--- src/rtl/door_pkg.sv ---
// Shared definitions for the garage-door input conditioning and motor control blocks.
package door_pkg;

   localparam int unsigned DOOR_DEBOUNCE_DEFAULT = 4;
   localparam int unsigned DOOR_CNT_W            = 8;
   localparam int unsigned DOOR_NUM_CH           = 3;

   typedef enum logic [1:0] {
      CH_BTN = 2'd0,
      CH_UP  = 2'd1,
      CH_DN  = 2'd2
   } door_ch_e;

endpackage

--- src/rtl/debounce_ch.sv ---
// One input channel: 2-FF synchronizer followed by a consecutive-mismatch debounce counter.
module debounce_ch #(
   parameter int unsigned DEBOUNCE_CYCLES = 4,
   parameter int unsigned CNT_W           = 8
) (
   input  logic clk,
   input  logic rst_n,
   input  logic raw,
   output logic stable
);

   localparam logic [CNT_W-1:0] CNT_TC = CNT_W'(DEBOUNCE_CYCLES - 1);

   logic [1:0]       sync_q;
   logic             stable_q, stable_d;
   logic [CNT_W-1:0] cnt_q, cnt_d;

   // The count restarts whenever the synchronized input agrees with the stable value,
   // so it can never exceed the terminal count and never wraps.
   always_comb begin
      stable_d = stable_q;
      cnt_d    = '0;
      if (sync_q[1] != stable_q) begin
         if (cnt_q == CNT_TC) begin
            stable_d = sync_q[1];
         end else begin
            cnt_d = cnt_q + CNT_W'(1);
         end
      end
   end

   always_ff @(posedge clk or negedge rst_n) begin
      if (!rst_n) begin
         sync_q   <= '0;
         stable_q <= 1'b0;
         cnt_q    <= '0;
      end else begin
         sync_q   <= {sync_q[0], raw};
         stable_q <= stable_d;
         cnt_q    <= cnt_d;
      end
   end

   assign stable = stable_q;

endmodule

--- src/rtl/door_input_cond.sv ---
// Synchronizes and debounces button and limit switches for motor_fsm.
// Define DOOR_LIMIT_FAULT_EN to build the sticky both-limits fault that blocks activation.
module door_input_cond
   import door_pkg::*;
#(
   parameter int unsigned DEBOUNCE_CYCLES = DOOR_DEBOUNCE_DEFAULT,
   parameter int unsigned CNT_W           = DOOR_CNT_W
) (
   input  logic clk,
   input  logic rst_n,
   input  logic btn_raw,
   input  logic up_sw_raw,
   input  logic dn_sw_raw,
   output logic activate,
   output logic up_limit,
   output logic dn_limit,
   output logic limit_fault
);

   logic [DOOR_NUM_CH-1:0] raw_vec;
   logic [DOOR_NUM_CH-1:0] stable_vec;
   logic                   btn_prev_q;
   logic                   act_q;
   logic                   flt_d;

   assign raw_vec[CH_BTN] = btn_raw;
   assign raw_vec[CH_UP]  = up_sw_raw;
   assign raw_vec[CH_DN]  = dn_sw_raw;

   for (genvar i = 0; i < DOOR_NUM_CH; i++) begin : g_ch
      debounce_ch #(
         .DEBOUNCE_CYCLES (DEBOUNCE_CYCLES),
         .CNT_W           (CNT_W)
      ) u_debounce (
         .clk    (clk),
         .rst_n  (rst_n),
         .raw    (raw_vec[i]),
         .stable (stable_vec[i])
      );
   end

`ifdef DOOR_LIMIT_FAULT_EN
   logic flt_q;

   assign flt_d = flt_q | (stable_vec[CH_UP] & stable_vec[CH_DN]);

   always_ff @(posedge clk or negedge rst_n) begin
      if (!rst_n) begin
         flt_q <= 1'b0;
      end else begin
         flt_q <= flt_d;
      end
   end

   assign limit_fault = flt_q;
`else
   assign flt_d       = 1'b0;
   assign limit_fault = 1'b0;
`endif

   // Gating with the next fault value also kills a pulse on the edge the fault sets.
   always_ff @(posedge clk or negedge rst_n) begin
      if (!rst_n) begin
         btn_prev_q <= 1'b0;
         act_q      <= 1'b0;
      end else begin
         btn_prev_q <= stable_vec[CH_BTN];
         act_q      <= stable_vec[CH_BTN] & ~btn_prev_q & ~flt_d;
      end
   end

   assign activate = act_q;
   assign up_limit = stable_vec[CH_UP];
   assign dn_limit = stable_vec[CH_DN];

endmodule
--- config.mk ---
export PLATFORM = asap7
export DESIGN_NAME = door_input_cond
export DESIGN_NICKNAME = d
export VERILOG_FILES = /design/src/rtl/door_pkg.sv /design/src/rtl/debounce_ch.sv /design/src/rtl/door_input_cond.sv
export SDC_FILE = /design/constraint.sdc
export NUM_CORES = 1
export LEC_CHECK = 0
export CAP_MARGIN = 20
export CORE_UTILIZATION = 50
export CORNER = BC
export CTS_CLUSTER_DIAMETER = 15
export DETAILED_ROUTE_END_ITERATION = 8
export DONT_BUFFER_PORTS = 1
export PLACE_DENSITY = 0.68
export SYNTH_ARGS = -nofsm -noshare
export SYNTH_HDL_FRONTEND = slang
export SYNTH_SLANG_ARGS = --single-unit
--- constraint.sdc ---
# times in ps, capacitances in fF
create_clock -name clk -period 440 [get_ports clk]
set_input_delay 88 -clock clk [delete_from_list [all_inputs] [get_ports clk]]
set_output_delay 88 -clock clk [all_outputs]
set_load 1 [all_outputs]
==> impl_metrics.csv, run 1 <==
group,metric,value,unit
critical_path,r2r_slack,277,ps
critical_path,crit_slowest_cell,"DFFASRHQNx1",
place,placed_cell_area,25.47,µm²
timing,drv_slew,0,
critical_path,cp_max_fo,3,
routing,via_count,1343,
power_and_ir_drop,ir_drop,0.001777,V
timing,slew_headroom,0.8593,
critical_path,critPathLaunchType,"register",
routing,drt_iter0_drc,19,
routing,vias_per_cell,6.050,
critical_path,r2r_end,"g_ch[1].u_debounce.cnt_q[7]",
clock_tree,clk_latency,38,ps
timing,skew,3.966,ps
global_routing,grt_max_degree,36,
power_and_ir_drop,pwr_density_cell,10870,mW/mm²
routing,postRouteAntennaNets,0,
global_routing,grt_pass1_wl,527,µm
logic_synthesis,yosys.area.top_type,"DFFASRHQNx1",
clock_tree,cts_tree,"built",
critical_path,cp_num_buf_inv,1,
timing,rsz0062_at_grt,"false",
critical_path,worst-endpoint-arrival,104,ps
logic_synthesis,avgSynthCellArea,0.1702,µm²
critical_path,startpoint,"g_ch[1].u_debounce.stable",
floorplan,ios,9,
critical_path,endpoint,"up_limit",
floorplan,die_h,8.753,µm
outcome,outcome,"finished clean",
routing,drc,0,
place,hpwlAfterDp,223.1,µm
layout,syn_to_final_growth,14.96,%
clock_tree,clk_pin_slew_worst_paths,24,ps
logic_synthesis,synth_seq_cells,35,
clock_tree,cts_setup_buffers,0,
floorplan,start_util,0.5255,
global_routing,grtUsageTotal,0.05431,
timing,setup_viol,0,
critical_path,cpPeakStageDelay,54,ps
logic_synthesis,syn_inst,134,
logic_synthesis,synth_seq_area_share,0.5818,
place,port_buffers,0,
critical_path,path_cells,"INVx1",
timing,finalHoldViolations,0,
logic_synthesis,synth_common_cells,"35 x DFFASRHQNx1, 16 x INVx1, 9 x AND3x1, 8 x AND2x2, 8 x OAI21x1",
critical_path,r2r_start,"g_ch[1].u_debounce.cnt_q[2]",
clock_tree,cts_sinks,35,
logic_synthesis,async_flop_share,1.000,
place,gp_congestion,0.5174,
critical_path,cp.depth,1,
logic_synthesis,yosysTopAreaCellShare,0.5818,
clock_tree,cts_buffers,5,
global_routing,grt_pass1_vias,1243,
clock_tree,max-clock-path-buffers,2,
floorplan,rows,24,
floorplan,core,43.39,µm²
logic_synthesis,syn-cell-area,22.80,µm²
logic_synthesis,synth_area_leaders,"DFFASRHQNx1 58%, XOR2x2 4.9%, OAI21x1 4.1%",
power_and_ir_drop,power.leakage,10.77,nW
logic_synthesis,yosysMostFrequentCell,"DFFASRHQNx1",
clock_tree,htreeDepth,2,
timing,clock.fmax,5.213,GHz
routing,firstDrtPassIters,4,
critical_path,endpoint_kind,"output port",
timing,tightest_slew,45.02,ps
floorplan,die_area,76.62,µm²
routing,wl_per_cell,1.396,µm
layout,drive_above_1_share,0.1897,
critical_path,critPathKind,"register to output port",
clock_tree,postCtsHoldBufs,0,
timing,setup_tns,0,ps
timing,period_share,0.4359,
logic_synthesis,ys_types,25,
run,cap_violations,0,
layout,layout.nets,178,
worst_hold_path,min_path_type,"register to register",
clock_tree,cts-root-buf,"BUFx2",
layout,diodes,0,
critical_path,critPathRequiredTime,352,ps
critical_path,critPathTopFamily,"flip-flops",
logic_synthesis,synthFlopType,"DFFASRHQNx1",
timing,fin_crit,191.8,ps
global_routing,gr-total-overflow,0,
critical_path,r2r_cells,3,
layout,final_area,26.21,µm²
clock_tree,cts_resized,0,
floorplan,die_w,8.753,µm
logic_synthesis,synth_warnings,1,
routing,drt-total-wl,310,µm
==> registers in the layout, summed over array words and instances (netlist names) <==
register,flops
g_ch.u_debounce.sync_q,6
g_ch.u_debounce.stable,3
g_ch.u_debounce.cnt_q,24
activate,1
btn_prev_q,1
==> cells in the final DEF, fill, tap and decap left out <==
cell and count:
OR4x2 1, INVx1 16, AND4x2 1, BUFx2 7, OR5x1 3, NOR2x1 3
XOR2x2 7, OR2x2 3, NAND3x1 3, TIELOx1 1, NAND2x1 3, OAI21x1 8
BUFx12 1, AND3x1 9, AND3x2 1, AO21x1 4, AND2x2 8, AND4x1 2
DFFASRHQNx1 35, OR4x1 4, TIEHIx1 35, OA211x2 4, AND5x1 3, AOI21x1 7
OR3x1 5
==> report_power, final <==
part           leakage, nW   total, W  switching (W)  internal [W]
registers             3.76   0.000134      0.0000224      0.000111
logic                 6.47  0.0000763      0.0000369     0.0000394
clock network        0.533  0.0000750      0.0000387     0.0000363
total                 10.8   0.000285      0.0000980      0.000187
==> through the flow <==
stage / std cells / util / power, W / hold WS [ps] / setup slack, ps
floorplan: 168 / - / 0.0002053 / 30.83 / 290.3
global placement: 214 / 0.5870 / 0.0002115 / 31.09 / 282.4
detailed placement: 214 / 0.5870 / 0.0002131 / 31.62 / 279.8
CTS: 222 / 0.6042 / 0.0002866 / 28.06 / 246.6
global route: 222 / 0.6042 / 0.0002951 / 25.58 / 241.8
finish: 222 / 0.6042 / 0.0002850 / 28.44 / 248.2
==> how the worst min path moves through the flow <==
stage | startpoint | endpoint | slack, ps | cells past startpoint
6_report | g_ch[2].u_debounce.sync_q[0] | g_ch[2].u_debounce.sync_q[1] | 28 | 1
4_1_cts | rst_n | g_ch[0].u_debounce.cnt_q[3] | 28 | 0
5_1_grt | rst_n | g_ch[1].u_debounce.cnt_q[3] | 26 | 0
3_5_place_dp | g_ch[1].u_debounce.sync_q[0] | g_ch[1].u_debounce.sync_q[1] | 32 | 1
3_3_place_gp | g_ch[2].u_debounce.sync_q[0] | g_ch[2].u_debounce.sync_q[1] | 31 | 1
2_1_floorplan | g_ch[0].u_debounce.sync_q[0] | g_ch[0].u_debounce.sync_q[1] | 31 | 1
==> logic make-up after synthesis <==
logic type                Yosys count  share of synthesized area
and+or+nand+nor                    49                     0.2123
xor gates and xnor gates            7                    0.04923
other                               2                   0.003836
DFF                                35                     0.5818
AOI/OAI and AO/OA                  23                     0.1125
buffers and inverters              18                    0.04028
==> area by class of cell <==
class / count / area (µm²)
clock buffers: 8 / 0.7436
fillers: 226 / 17.18
inverters: 16 / 0.6998
multi-input cells: 79 / 8.529
flip-flops and latches: 35 / 13.27
well taps: 48 / 1.400
tie cells: 36 / 1.575
==> routing by layer <==
layer  wire [µm]  vias up  share of wire  global-route usage
M1             -      502              -                   -
M2           112      773           0.36              0.1127
M3           164       57           0.53              0.1082
M4            26       11          0.084             0.02574
M5             7        0          0.023             0.02020
M6             0        0              0                   0
M7             0        -              0                   0
Power figures use the tool's default switching activity.
==> run 2, diff against run 1 <==
--- a/config.mk
+++ b/config.mk
@@ -11,7 +11,7 @@
 export CTS_CLUSTER_DIAMETER = 15
 export DETAILED_ROUTE_END_ITERATION = 8
 export DONT_BUFFER_PORTS = 1
-export PLACE_DENSITY = 0.68
+export PLACE_DENSITY = 0.7
 export SYNTH_ARGS = -nofsm -noshare
 export SYNTH_HDL_FRONTEND = slang
 export SYNTH_SLANG_ARGS = --single-unit
==> constraint.sdc (replaced) <==
# times in ps, capacitances in fF
create_clock -name clk -period 162 [get_ports clk]
set_input_delay 32.4 -clock clk [delete_from_list [all_inputs] [get_ports clk]]
set_output_delay 32.4 -clock clk [all_outputs]
set_load 1 [all_outputs]
==> run 2 against run 1 <==
Largest cell class unchanged. Critical path depth rose by 2. Highest routed layer unchanged. Sequential share of layout area fell by 3.0 points. Combinational power rose to 3.5 times the previous value. Sequential cell count did not move. Utilization rose by 3.9 points.
==> impl_metrics.csv, run 2 (same netlist as run 1, synthesis figures left out) <==
group,metric,value,unit
routing,firstDrtPassIters,4,
critical_path,r2r_start,"g_ch[0].u_debounce.cnt_q[1]",
layout,layout_common_cells,"35 x DFFASRHQNx1, 35 x TIEHIx1, 16 x INVx1",
layout,diodes,0,
clock_tree,cts_sinks,35,
global_routing,grt_pass1_wl,592,µm
timing,drv_slew,0,
critical_path,critPathLaunchType,"register",
routing,wl_per_cell,1.380,µm
timing,tightest_slew,119.5,ps
clock_tree,htreeDepth,2,
critical_path,endpoint_kind,"register",
place,hpwlAfterDp,236.9,µm
timing,setup_tns,0,ps
layout,drive_above_1_share,0.2732,
critical_path,critPathTopFamily,"simple AND/OR/NAND/NOR gates",
critical_path,critPathKind,"register to register",
worst_hold_path,min_path_type,"primary input to register",
layout,largest_reg_flops,24,
floorplan,start_util,0.5255,
critical_path,path_cells,"OR5x1, XOR2x2, AND2x2",
critical_path,r2r_end,"g_ch[0].u_debounce.cnt_q[5]",
layout,syn_to_final_growth,22.32,%
place,dp_slack,19.93,ps
place,place_inst,226,
layout,finalNonFillerCells,242,
timing,fin_crit,145.7,ps
timing,slew_headroom,0.6266,
routing,drt-total-wl,334,µm
timing,setup_viol,0,
floorplan,rows,24,
critical_path,endpoint,"g_ch[0].u_debounce.cnt_q[5]",
place,gp_congestion,0.5422,
timing,rsz0062_at_grt,"false",
outcome,outcome,"finished clean",
global_routing,gr-total-overflow,0,
critical_path,startpoint,"g_ch[0].u_debounce.cnt_q[1]",
power_and_ir_drop,power.leakage,12.70,nW
routing,vias_per_cell,5.971,
clock_tree,cts_tree,"built",
critical_path,r2r_cells,3,
critical_path,cpPeakStageDelay,49,ps
critical_path,r2r_slack,16,ps
floorplan,die_area,76.62,µm²
clock_tree,max-clock-path-buffers,2,
critical_path,critPathRequiredTime,188,ps
power_and_ir_drop,ir_drop,0.005888,V
power_and_ir_drop,pwr_density_cell,29460,mW/mm²
floorplan,ios,9,
routing,via_count,1445,
floorplan,die_h,8.753,µm
run,cap_violations,0,
timing,whs,3.421,ps
timing,finalHoldViolations,0,
global_routing,grt_max_degree,36,
global_routing,grtUsageTotal,0.06055,
timing,clock.fmax,6.863,GHz
layout,layout.nets,198,
layout,fin_util,0.6428,
timing,period_share,0.8994,
clock_tree,clk_latency,38,ps
routing,postRouteAntennaNets,0,
clock_tree,clk_pin_slew_worst_paths,23,ps
timing,timing.final.ws_setup,16.29,ps
floorplan,core,43.39,µm²
critical_path,cp_num_buf_inv,0,
timing,skew,3.941,ps
routing,drc,0,
global_routing,grt_pass1_vias,1394,
routing,drt_iter0_drc,8,
critical_path,worst-endpoint-arrival,171,ps
clock_tree,cts-root-buf,"BUFx2",
layout,regMostFlops,"g_ch.u_debounce.cnt_q",
critical_path,crit_slowest_cell,"DFFASRHQNx1",
critical_path,cp.depth,3,
critical_path,cp_max_fo,3,
floorplan,die_w,8.753,µm
clock_tree,cts_buffers,5,
place,port_buffers,0,
run 2: metrics by stage:
stage | total power (W) | cell area, µm²
2_1_floorplan | 0.0005575 | 24.29
3_3_place_gp | 0.0006046 | 26.52
3_5_place_dp | 0.0006090 | 26.52
4_1_cts | 0.0008258 | 27.82
5_1_grt | 0.0008510 | 27.89
6_report | 0.0008218 | 27.89
run 2: worst min path at each step:
stage,slack (ps),cells after the start,start,end
floorplan,15,0,rst_n,activate
CTS,2,2,btn_raw,g_ch[0].u_debounce.sync_q[0]
global route,1,2,up_sw_raw,g_ch[1].u_debounce.sync_q[0]
global placement,16,0,rst_n,g_ch[1].u_debounce.stable
detailed placement,16,0,rst_n,g_ch[1].u_debounce.sync_q[1]
finish,3,2,up_sw_raw,g_ch[1].u_debounce.sync_q[0]
run 2: power by group:
part | leakage (nW) | internal [W] | switching (W)
logic | 8.37 | 0.000134 | 0.000135
registers | 3.76 | 0.000302 | 0.0000412
clock network | 0.565 | 0.000105 | 0.000105
run 2: cell type report:
class	instances	area, µm²
multi-input cells	79	8.529
inverters	16	0.6998
fillers	219	15.50
repair buffers	20	1.633
flip-flops and latches	35	13.27
tie cells	36	1.575
well taps	48	1.400
clock buffers	8	0.7873
run 2: timing repair:
action	in CTS	in global routing
resized for setup	0	0
endpoints found under the hold margin	38	1
hold buffers	7	1
setup buffers	0	0
run 2: routing by layer:
metal | routed length [µm] | vias to the layer above | GRT usage | share of wire
M4 | 28 | 12 | 0.02413 | 0.084
M1 | - | 542 | - | -
M6 | 0 | 0 | 0 | 0
M5 | 10 | 0 | 0.02694 | 0.030
M2 | 119 | 820 | 0.1254 | 0.36
M7 | 0 | - | 0 | 0
M3 | 176 | 71 | 0.1211 | 0.53
==> run 3, diff against run 2 <==
--- a/config.mk
+++ b/config.mk
@@ -5,13 +5,15 @@
 export SDC_FILE = /design/constraint.sdc
 export NUM_CORES = 1
 export LEC_CHECK = 0
+export ABC_CLOCK_PERIOD_IN_PS = 160
 export CAP_MARGIN = 20
 export CORE_UTILIZATION = 50
 export CORNER = BC
 export CTS_CLUSTER_DIAMETER = 15
 export DETAILED_ROUTE_END_ITERATION = 8
 export DONT_BUFFER_PORTS = 1
-export PLACE_DENSITY = 0.7
+export MAX_ROUTING_LAYER = M5
+export PLACE_DENSITY = 0.68
 export SYNTH_ARGS = -nofsm -noshare
 export SYNTH_HDL_FRONTEND = slang
 export SYNTH_SLANG_ARGS = --single-unit
==> constraint.sdc (replaced) <==
# times in ps, capacitances in fF
create_clock -name clk -period 160 [get_ports clk]
set_input_delay 32 -clock clk [delete_from_list [all_inputs] [get_ports clk]]
set_output_delay 32 -clock clk [all_outputs]
set_load 1 [all_outputs]
==> run 3 against run 2 <==
Routed wire length increased by 0.30%. Utilization is 0.77 points lower. Clock skew fell by 0.83 ps. Final area is 1.2% lower. Non-clock buffer count shrank 4. Clock power hardly changed. Hold slack worse by 1.0 ps. Combinational power fell by 3%. Critical path depth is the same. Sequential cell count did not move. Critical path type unchanged. Highest routed layer unchanged.
==> impl_metrics.csv, run 3 (same netlist as run 1, synthesis figures left out) <==
group,metric,value,unit
routing,firstDrtPassIters,2,
layout,layout_common_cells,"35 x DFFASRHQNx1, 35 x TIEHIx1, 16 x INVx1",
timing,period_share,0.9408,
power_and_ir_drop,ir_drop,0.006658,V
critical_path,startpoint,"g_ch[1].u_debounce.cnt_q[3]",
floorplan,core,43.39,µm²
timing,tightest_slew,116.2,ps
power_and_ir_drop,pwr_density_cell,29920,mW/mm²
outcome,outcome,"finished clean",
power_and_ir_drop,power,0.0008245,W
place,hpwlAfterDp,243.9,µm
timing,rsz0062_at_grt,"false",
global_routing,grt_max_degree,36,
timing,clock.fmax,6.643,GHz
run,cap_violations,0,
routing,wl_per_cell,1.408,µm
clock_tree,clk_latency,38,ps
clock_tree,cts_resized,0,
global_routing,grt_pass1_wl,573,µm
critical_path,critPathKind,"register to register",
routing,postRouteAntennaNets,0,
layout,fillers,238,
clock_tree,cts_buffers,5,
layout,drive_above_1_share,0.2579,
critical_path,worst-endpoint-arrival,176,ps
floorplan,die_w,8.753,µm
layout,finalNonFillerCells,238,
routing,drt-total-wl,335,µm
critical_path,endpoint_kind,"register",
floorplan,rows,24,
timing,finalHoldViolations,0,
timing,setup_viol,0,
layout,largest_reg_flops,24,
timing,slew_headroom,0.6369,
critical_path,critPathRequiredTime,185,ps
clock_tree,htreeDepth,2,
global_routing,grtUsageTotal,0.07679,
clock_tree,max-clock-path-buffers,2,
layout,regMostFlops,"g_ch.u_debounce.cnt_q",
critical_path,critPathLaunchType,"register",
worst_hold_path,hp-start,"btn_raw",
clock_tree,cts_sinks,35,
timing,skew,3.115,ps
floorplan,die_h,8.753,µm
routing,drc,0,
routing,via_count,1401,
power_and_ir_drop,power.leakage,12.26,nW
global_routing,gr-total-overflow,0,
critical_path,cp_max_fo,5,
floorplan,start_util,0.5255,
worst_hold_path,min_path_type,"primary input to register",
clock_tree,cts_tree,"built",
timing,setup_tns,0,ps
place,gp_congestion,0.5493,
place,place_inst,222,
clock_tree,cts-root-buf,"BUFx2",
clock_tree,clk_pin_slew_worst_paths,23,ps
timing,fin_crit,150.5,ps
floorplan,die_area,76.62,µm²
floorplan,ios,9,
layout,syn_to_final_growth,20.84,%
place,dp_slack,5.906,ps
layout,diodes,0,
routing,vias_per_cell,5.887,
timing,drv_slew,0,
layout,layout.nets,194,
global_routing,grt_pass1_vias,1356,
timing,timing.final.ws_setup,9.466,ps
routing,drt_iter0_drc,8,
critical_path,r2r_start,"g_ch[1].u_debounce.cnt_q[3]",
place,port_buffers,0,
run 3: cell count changes in the layout (fill, tap and decap cells not counted):
| cell | previous run | this run |
|---|---|---|
| BUFx3 | 12 | 9 |
| BUFx2 | 14 | 13 |
run 3: power by group:
part           switching (W)  leakage (nW)  internal (W)  total (W)
combinational       0.000131          7.93      0.000130   0.000260
clock               0.000106         0.565      0.000106   0.000212
sequential         0.0000460          3.76      0.000306   0.000352
run 3: layout make-up:
type / count / area, µm² / area share
multi-input cells: 79 / 8.529 / 0.3095
repair buffers: 16 / 1.298 / 0.04709
flip-flops and latches: 35 / 13.27 / 0.4815
tie cells: 36 / 1.575 / 0.05714
well taps: 48 / 1.400 / 0.05079
clock buffers: 8 / 0.7873 / 0.02857
inverters: 16 / 0.6998 / 0.02540
run 3: stage by stage:
stage,hold WS [ps],util,instance area [µm²]
after global placement,15.78,0.6032,26.17
after floorplan,15.10,-,24.29
after detailed placement,15.84,0.6032,26.17
after CTS,2.174,0.6331,27.47
after global routing,0.9282,0.6351,27.56
final,2.423,0.6351,27.56
run 3: repair_timing:
action                                 in CTS  in global routing
hold buffers                                7                  0
setup endpoints to repair                   0                  3
endpoints found under the hold margin      38                  0
setup buffers                               0                  1
run 3: routing by layer:
layer  global-route usage  wire [µm]  vias to the layer above
M3                 0.1281        185                       57
M7                      -          0                        -
M6                      -          0                        0
M1                      -          -                      534
M5                0.02301          7                        0
M4                0.01716         23                       12
M2                 0.1181        119                      798
run 3: worst max-delay path: stages (launching register included):
cell and delay [ps]:
DFFASRHQNx1 53, OR5x1 48, OAI21x1 15, AND3x2 21
run 3: path summary, 6_finish.rpt:
check	end	slack [ps]	cells after the start
min in group asynchronous	g_ch[1].u_debounce.stable	9	1
max in group asynchronous	g_ch[0].u_debounce.cnt_q[5]	123	1
worst min register to register	g_ch[2].u_debounce.sync_q[1]	29	1
worst max-delay path	g_ch[1].u_debounce.cnt_q[7]	9	3
worst max register to register	g_ch[1].u_debounce.cnt_q[7]	9	3
worst min-delay path	g_ch[0].u_debounce.sync_q[0]	2	2
